### config.mk
export PLATFORM = ihp-sg13g2
export DESIGN_NAME = reg_file_sb_flat
export DESIGN_NICKNAME = d
export VERILOG_FILES = /design/src/rtl/reg_file_sb_pkg.sv /design/src/rtl/reg_file_sb_if.sv /design/src/rtl/rf_read_port.sv /design/src/rtl/reg_file_sb.sv /design/src/flat_wrapper.sv
export SDC_FILE = /design/constraint.sdc
export NUM_CORES = 2
export LEC_CHECK = 0
export CAP_MARGIN = 20
export CORE_UTILIZATION = 38
export DETAILED_ROUTE_END_ITERATION = 8
export DONT_BUFFER_PORTS = 1
export GPL_TIMING_DRIVEN = 0
export MAX_ROUTING_LAYER = Metal4
export SETUP_SLACK_MARGIN = 0.15
export SLEW_MARGIN = 20
export SYNTH_ARGS = -nofsm -noshare
export SYNTH_HDL_FRONTEND = slang
export SYNTH_SLANG_ARGS = --single-unit
### constraint.sdc
create_clock -name clk -period 6.43 [get_ports clk]
set_clock_uncertainty 0.1 [all_clocks]
set_input_delay 1.286 -clock clk [delete_from_list [all_inputs] [get_ports clk]]
set_output_delay 1.286 -clock clk [all_outputs]
set_load 0.05 [all_outputs]
### src/rtl/reg_file_sb_pkg.sv
// Shared types and constants for the multi-port register file
// with pending-write scoreboard.
package reg_file_sb_pkg;

    localparam int REG_ZERO  = 0;
    localparam int RF_XLEN   = 32;
    localparam int RF_AW_MAX = 8;

    // Write-back bus in its widest form; DATA_WIDTH must not exceed RF_XLEN
    typedef struct packed {
        logic                 en;
        logic [RF_AW_MAX-1:0] addr;
        logic [RF_XLEN-1:0]   data;
    } wr_port_t;

    function automatic int rf_depth(input int aw);
        return 1 << aw;
    endfunction

endpackage

### src/rtl/reg_file_sb_if.sv
// Decode-side bus of the register file: reads, two write-backs,
// issue notification and pending count.
interface reg_file_sb_if #(
    parameter int DATA_WIDTH = 32,
    parameter int ADDR_WIDTH = 5,
    parameter int NUM_RD     = 2
);
    logic [NUM_RD*ADDR_WIDTH-1:0] rd_addr;
    logic [NUM_RD*DATA_WIDTH-1:0] rd_data;
    logic [NUM_RD-1:0]            rd_busy;
    logic                         wr0_en;
    logic [ADDR_WIDTH-1:0]        wr0_addr;
    logic [DATA_WIDTH-1:0]        wr0_data;
    logic                         wr1_en;
    logic [ADDR_WIDTH-1:0]        wr1_addr;
    logic [DATA_WIDTH-1:0]        wr1_data;
    logic                         iss_en;
    logic [ADDR_WIDTH-1:0]        iss_addr;
    logic [ADDR_WIDTH:0]          pend_cnt;

    modport master (
        output rd_addr, wr0_en, wr0_addr, wr0_data,
        output wr1_en, wr1_addr, wr1_data, iss_en, iss_addr,
        input  rd_data, rd_busy, pend_cnt
    );

    modport slave (
        input  rd_addr, wr0_en, wr0_addr, wr0_data,
        input  wr1_en, wr1_addr, wr1_data, iss_en, iss_addr,
        output rd_data, rd_busy, pend_cnt
    );
endinterface

### src/rtl/rf_read_port.sv
// One combinational read port: zero register, write-back bypass
// and busy lookup with same-cycle write clear.
module rf_read_port
    import reg_file_sb_pkg::*;
#(
    parameter int DATA_WIDTH = 32,
    parameter int ADDR_WIDTH = 5,
    parameter int ZERO_REG   = 1,
    parameter int DEPTH      = 32
) (
    input  logic [ADDR_WIDTH-1:0] addr,
    input  logic [DATA_WIDTH-1:0] arr_data,
    input  logic [DEPTH-1:0]      busy,
    input  wr_port_t              wp0,
    input  wr_port_t              wp1,
    output logic [DATA_WIDTH-1:0] data,
    output logic                  busy_o
);
    localparam bit ZR = (ZERO_REG != 0);

    logic is_zero;
    logic hit0;
    logic hit1;

    assign is_zero = ZR && (addr == ADDR_WIDTH'(REG_ZERO));
    assign hit0    = wp0.en && (wp0.addr == RF_AW_MAX'(addr));
    assign hit1    = wp1.en && (wp1.addr == RF_AW_MAX'(addr));

    // Several conditions can hold at once; order sets precedence
    always_comb begin
        data = arr_data;
        priority case (1'b1)
            is_zero: data = '0;
            hit1:    data = DATA_WIDTH'(wp1.data);
            hit0:    data = DATA_WIDTH'(wp0.data);
            default: data = arr_data;
        endcase
    end

    assign busy_o = busy[addr] && !hit0 && !hit1 && !is_zero;

endmodule

### src/rtl/reg_file_sb.sv
// Integer register file with two prioritised write-backs, bypassed
// reads and a per-register pending-producer scoreboard.
module reg_file_sb
    import reg_file_sb_pkg::*;
#(
    parameter int DATA_WIDTH = 32,
    parameter int ADDR_WIDTH = 5,
    parameter int NUM_RD     = 2,
    parameter int ZERO_REG   = 1
) (
    input  logic         clk,
    input  logic         rst,
    reg_file_sb_if.slave bus
);
    localparam int DEPTH = rf_depth(ADDR_WIDTH);
    localparam int CW    = ADDR_WIDTH + 1;
    localparam bit ZR    = (ZERO_REG != 0);

    logic [DATA_WIDTH-1:0] mem [DEPTH];
    logic [DEPTH-1:0]      busy;
    logic [CW-1:0]         pend_q;
    wr_port_t              wp0;
    logic                  wr0_ok;
    logic                  wr1_ok;
    wr_port_t              wp1;
    logic                  iss_ok;
    logic                  rise;
    logic                  fall0;
    logic                  fall1;

    assign wp0 = '{en:   bus.wr0_en,
                   addr: RF_AW_MAX'(bus.wr0_addr),
                   data: RF_XLEN'(bus.wr0_data)};
    assign wp1 = '{en:   bus.wr1_en,
                   addr: RF_AW_MAX'(bus.wr1_addr),
                   data: RF_XLEN'(bus.wr1_data)};

    assign wr0_ok = wp0.en && !(ZR && bus.wr0_addr == ADDR_WIDTH'(REG_ZERO));
    assign wr1_ok = wp1.en && !(ZR && bus.wr1_addr == ADDR_WIDTH'(REG_ZERO));
    assign iss_ok = bus.iss_en && !(ZR && bus.iss_addr == ADDR_WIDTH'(REG_ZERO));

    // Counter moves only on real busy transitions; an issue wins over a clear
    assign rise  = iss_ok && !busy[bus.iss_addr];
    assign fall0 = wr0_ok && busy[bus.wr0_addr]
                   && !(iss_ok && bus.iss_addr == bus.wr0_addr);
    assign fall1 = wr1_ok && busy[bus.wr1_addr]
                   && !(iss_ok && bus.iss_addr == bus.wr1_addr)
                   && !(wr0_ok && bus.wr0_addr == bus.wr1_addr);

    always_ff @(posedge clk) begin
        if (rst) begin
            for (int i = 0; i < DEPTH; i++) mem[i] <= '0;
        end else begin
            if (wr0_ok) mem[bus.wr0_addr] <= bus.wr0_data;
            if (wr1_ok) mem[bus.wr1_addr] <= bus.wr1_data;
        end
    end

    always_ff @(posedge clk) begin
        if (rst) begin
            busy   <= '0;
            pend_q <= '0;
        end else begin
            for (int i = 0; i < DEPTH; i++) begin
                if (iss_ok && bus.iss_addr == ADDR_WIDTH'(i))
                    busy[i] <= 1'b1;
                else if ((wr0_ok && bus.wr0_addr == ADDR_WIDTH'(i)) ||
                         (wr1_ok && bus.wr1_addr == ADDR_WIDTH'(i)))
                    busy[i] <= 1'b0;
            end
            pend_q <= pend_q + CW'(rise) - CW'(fall0) - CW'(fall1);
        end
    end

    assign bus.pend_cnt = pend_q;

    for (genvar k = 0; k < NUM_RD; k++) begin : g_rd
        logic [ADDR_WIDTH-1:0] addr;
        assign addr = bus.rd_addr[k*ADDR_WIDTH +: ADDR_WIDTH];

        rf_read_port #(
            .DATA_WIDTH (DATA_WIDTH),
            .ADDR_WIDTH (ADDR_WIDTH),
            .ZERO_REG   (ZERO_REG),
            .DEPTH      (DEPTH)
        ) u_rd (
            .addr     (addr),
            .arr_data (mem[addr]),
            .busy     (busy),
            .wp0      (wp0),
            .wp1      (wp1),
            .data     (bus.rd_data[k*DATA_WIDTH +: DATA_WIDTH]),
            .busy_o   (bus.rd_busy[k])
        );
    end

endmodule

### src/flat_wrapper.sv
// flat-port wrapper written by rule: the top's interface ports become plain ports
module reg_file_sb_flat import reg_file_sb_pkg::*;
#(
    parameter int DATA_WIDTH = 32,
    parameter int ADDR_WIDTH = 5,
    parameter int NUM_RD     = 2,
    parameter int ZERO_REG   = 1
)
  (clk, rst, bus_rd_addr, bus_wr0_en, bus_wr0_addr, bus_wr0_data, bus_wr1_en, bus_wr1_addr, bus_wr1_data, bus_iss_en, bus_iss_addr, bus_rd_data, bus_rd_busy, bus_pend_cnt);
  reg_file_sb_if #(.DATA_WIDTH(DATA_WIDTH), .ADDR_WIDTH(ADDR_WIDTH), .NUM_RD(NUM_RD)) bus_i ();
  input  logic clk;
  input  logic rst;
  input wire logic [$bits(bus_i.rd_addr)-1:0] bus_rd_addr;
  input wire logic [$bits(bus_i.wr0_en)-1:0] bus_wr0_en;
  input wire logic [$bits(bus_i.wr0_addr)-1:0] bus_wr0_addr;
  input wire logic [$bits(bus_i.wr0_data)-1:0] bus_wr0_data;
  input wire logic [$bits(bus_i.wr1_en)-1:0] bus_wr1_en;
  input wire logic [$bits(bus_i.wr1_addr)-1:0] bus_wr1_addr;
  input wire logic [$bits(bus_i.wr1_data)-1:0] bus_wr1_data;
  input wire logic [$bits(bus_i.iss_en)-1:0] bus_iss_en;
  input wire logic [$bits(bus_i.iss_addr)-1:0] bus_iss_addr;
  output wire logic [$bits(bus_i.rd_data)-1:0] bus_rd_data;
  output wire logic [$bits(bus_i.rd_busy)-1:0] bus_rd_busy;
  output wire logic [$bits(bus_i.pend_cnt)-1:0] bus_pend_cnt;
  assign bus_i.rd_addr = bus_rd_addr;
  assign bus_i.wr0_en = bus_wr0_en;
  assign bus_i.wr0_addr = bus_wr0_addr;
  assign bus_i.wr0_data = bus_wr0_data;
  assign bus_i.wr1_en = bus_wr1_en;
  assign bus_i.wr1_addr = bus_wr1_addr;
  assign bus_i.wr1_data = bus_wr1_data;
  assign bus_i.iss_en = bus_iss_en;
  assign bus_i.iss_addr = bus_iss_addr;
  assign bus_rd_data = bus_i.rd_data;
  assign bus_rd_busy = bus_i.rd_busy;
  assign bus_pend_cnt = bus_i.pend_cnt;
  reg_file_sb #(.DATA_WIDTH(DATA_WIDTH), .ADDR_WIDTH(ADDR_WIDTH), .NUM_RD(NUM_RD), .ZERO_REG(ZERO_REG)) u_core (.clk(clk), .rst(rst), .bus(bus_i));
endmodule
==> metrics <==
multi-input logic area approximately 60000 um^2; R2R Path Start u_core.busy[19]$_SDFFE_PP0P_; initial antenna violation count 5; chip height 599 um; DRT Pass-1 Iters 9; final setup violation count 0; GP Congestion about 0.8; synthesized area ~120000 um^2; Worst path slowest cell a221oi_1; largest family of logic cells by synthesized area multiplexers; wire per inst 62.6 um; CTS tree built; Clk pwr share 33.9%; max-fanout violation count 2; CTS Sinks 1029; clk slew on worst S/H paths approximately 0.03 ns; Synthesis Warnings 1; hold crit path type flip-flop to flip-flop; CTS max path bufs 4; Yosys reg bits 1029; failing checks fanout limit; Most used DFF post-synth dfrbpq_1; measured slew at the worst slew-check pin 1.22 ns; Rows approximately 150; die width approximately 600 um; post-synthesis xor/xnor area fraction 0.468%; Crit path arrival time 4.96 ns; min cycle time layout about 6.3 ns; FF-to-FF End u_core.bus.pend_cnt[5]$_SDFF_PP0_; CP cell instances buf_2 > buf_4 > buf_8 > buf_2 > buf_8 > buf_2 > xnor2_1 > nand3_1 > buf_2 > buf_2 > buf_1 > buf_1 > a221oi_1; nets 9106; largest net degree at the start of global routing 17; Register-to-Register Setup Slack 4.50 ns; overall power 18.8 mW; Worst R2R Path Depth 12; first-pass GRT wire length just over 700 mm; synthesized area per cell between 15 and 20 um^2; Power Dens Cells 131 nW/um^2; status finished, violations left; crit path launch bus_rd_addr[7]; post-synthesis compound-gate area fraction 19.2%; Num CTS Buffers 178; Final Routed Wirelength 564 mm; Final WS setup 0.0875 ns; Internal 14.3 mW; commonest non-fill, non-tap cell in the layout buf_1; P_leak 11600 nW; vias in the first global route 66654; setup bufs post-CTS 0; well tap count 0; Starting Density 38.4%; NetSw 4.44 mW; Max transition margin 51.4%; Sequential Power Share 50.6%; Startpoint Class input pin; H-tree levels 5; hpwl dp 455 mm; crit end category output port; worst vdd ir between 8 and 9 mV; global route total overflow 0; Clk Latency, worst-skew pair 0.44 ns; P&R area growth vs syn 17.9%; Crit Path Category input pin to output port; DRC violations left 0; Worst Setup EP bus_rd_data[54]; DRT Metal2 WL between 150 and 200 mm; via count 77225; count of different cell masters after synthesis 43; wire length on Metal3 roughly 270 mm; DRT antenna net count 0; CP dominant cell by count buf_2; dpl ws -0.268 ns; port bufs 0; Vias/cell 8.56; Max FO, Critical Path 8; GRT Resource Usage Total 26.5%; CORE AREA 316000 um^2; period utilisation layout 98.6%; share of layout cells above drive strength 1 8.52%; mux cell area share after synthesis 19.3%; die area between 300000 and 400000 um^2; Iteration-0 DRC Markers 15143; Seq. cell area 50400 um^2; Clock Root Buffer buf_16; fillers 18497; Worst Path Required 5.04 ns; Post-Synthesis Cells 6985; most frequent cells in the layout 1323 x buf_1, 1209 x nand2_1, 1059 x a22oi_1; hold_buf cts 0; achievable frequency 158 MHz; simple-gate share of the synthesized area 10.8%; register area share after synthesis 41.6%; switching part of the total 23.7%; RSZ-0062 raised after global routing false; WL Metal4 103 mm; Combinational Power Share between 10% and 20%; final hold vios 0; IO Pins 166; pins over their slew limit 0; Largest stage delay, worst path 1.00 ns; number of max-cap violations 0
## per-layer routing
metal	share of wire [%]	global-route usage (%)	vias to the layer above
Metal5	0	-	-
Metal1	-	-	30012
Metal3	47	33.1	10004
Metal4	18	4.10	0
Metal2	35	40.7	37209
## power by group through the flow
stage	logic [mW]	clock network, mW	registers, mW
3_3_place_gp	2.47	0	9.50
6_report	2.91	6.36	9.49
3_5_place_dp	2.69	0	9.53
5_1_grt	2.93	6.45	9.51
2_1_floorplan	1.64	0	9.44
4_1_cts	2.70	6.20	9.47
## worst min-delay path by stage
| stage | start | to | slack, ns | cells past startpoint |
|---|---|---|---|---|
| after floorplan | u_core.mem[12][0]$_DFFE_PP_ | u_core.mem[12][0]$_DFFE_PP_ | 0.17 | 2 |
| after global placement | u_core.mem[9][3]$_DFFE_PP_ | u_core.mem[9][3]$_DFFE_PP_ | 0.18 | 2 |
| after detailed placement | u_core.mem[8][6]$_DFFE_PP_ | u_core.mem[8][6]$_DFFE_PP_ | 0.19 | 2 |
| after CTS | u_core.mem[8][6]$_DFFE_PP_ | u_core.mem[8][6]$_DFFE_PP_ | 0.19 | 2 |
| after global routing | u_core.mem[19][27]$_DFFE_PP_ | u_core.mem[19][27]$_DFFE_PP_ | 0.21 | 2 |
| final | u_core.mem[30][6]$_DFFE_PP_ | u_core.mem[30][6]$_DFFE_PP_ | 0.20 | 2 |
## cell families after synthesis
family / Yosys count
buffers and inverters: 1228
other: 1
muxes: 662
AOI/OAI and AO/OA: 2330
DFF: 1029
xor gates and xnor gates: 39
and+or+nand+nor: 1696
## cell usage after synthesis (16+ instances only)
master / instances / share of area, %
nand2_1: 1209 / 7.2
xor2_1: 23 / 0.28
a22oi_1: 1059 / 9.5
xnor2_1: 16 / 0.19
buf_8: 21 / 0.41
buf_2: 457 / 3.4
mux4_1: 568 / 18
nand3_1: 21 / 0.16
a221oi_1: 40 / 0.48
mux2_1: 93 / 1.4
nor2b_1: 103 / 0.77
o21ai_1: 908 / 6.8
nor2_1: 206 / 1.2
nand2b_1: 64 / 0.48
buf_4: 59 / 0.71
buf_1: 517 / 3.1
dfrbpq_1: 1029 / 42
inv_1: 167 / 0.75
and2_1: 21 / 0.16
a21oi_1: 316 / 2.4
## repair_timing
| action | in CTS | in global routing |
|---|---|---|
| setup endpoints to repair | 43 | 24 |
| gates resized for setup | 9 | 17 |
| pin swaps | 4 | 1 |
## critical path, delay by kind of cell
kind	cells	cell delay [ns]
and+or+nand+nor	1	0.10
AOI/OAI and AO/OA	1	1.00
xor gates and xnor gates	1	0.16
buffers and inverters	10	2.36
## final cells by class
type	count	share of cell area, %
antenna	5	0.0191
buffer	1060	6.65
clock buffer	180	5.70
inverter	168	0.644
multi-input combinational	4727	42.3
sequential	1029	35.3
tie	1029	5.23
timing repair buffer	819	4.18
## sequential cells by signal, indices dropped and copies added, names as in the netlist
name                 cells
u_core.bus.pend_cnt      6
u_core.busy             31
u_core.mem             992
## per-stage QoR
| stage | setup TNS, ns | instances | hold slack, ns | utilization [%] | area [um^2] |
|---|---|---|---|---|---|
| 6_report | 0 | 9017 | 0.196 | 45.2 | 143000 |
| 2_1_floorplan | 0 | 8013 | 0.172 | - | 129000 |
| 3_3_place_gp | 0 | 8013 | 0.180 | 40.7 | 129000 |
| 4_1_cts | 0 | 9012 | 0.195 | 45.2 | 143000 |
| 5_1_grt | 0 | 9014 | 0.207 | 45.2 | 143000 |
| 3_5_place_dp | -3.64 | 8832 | 0.188 | 42.6 | 134000 |
(Power assumes the default switching activity.)
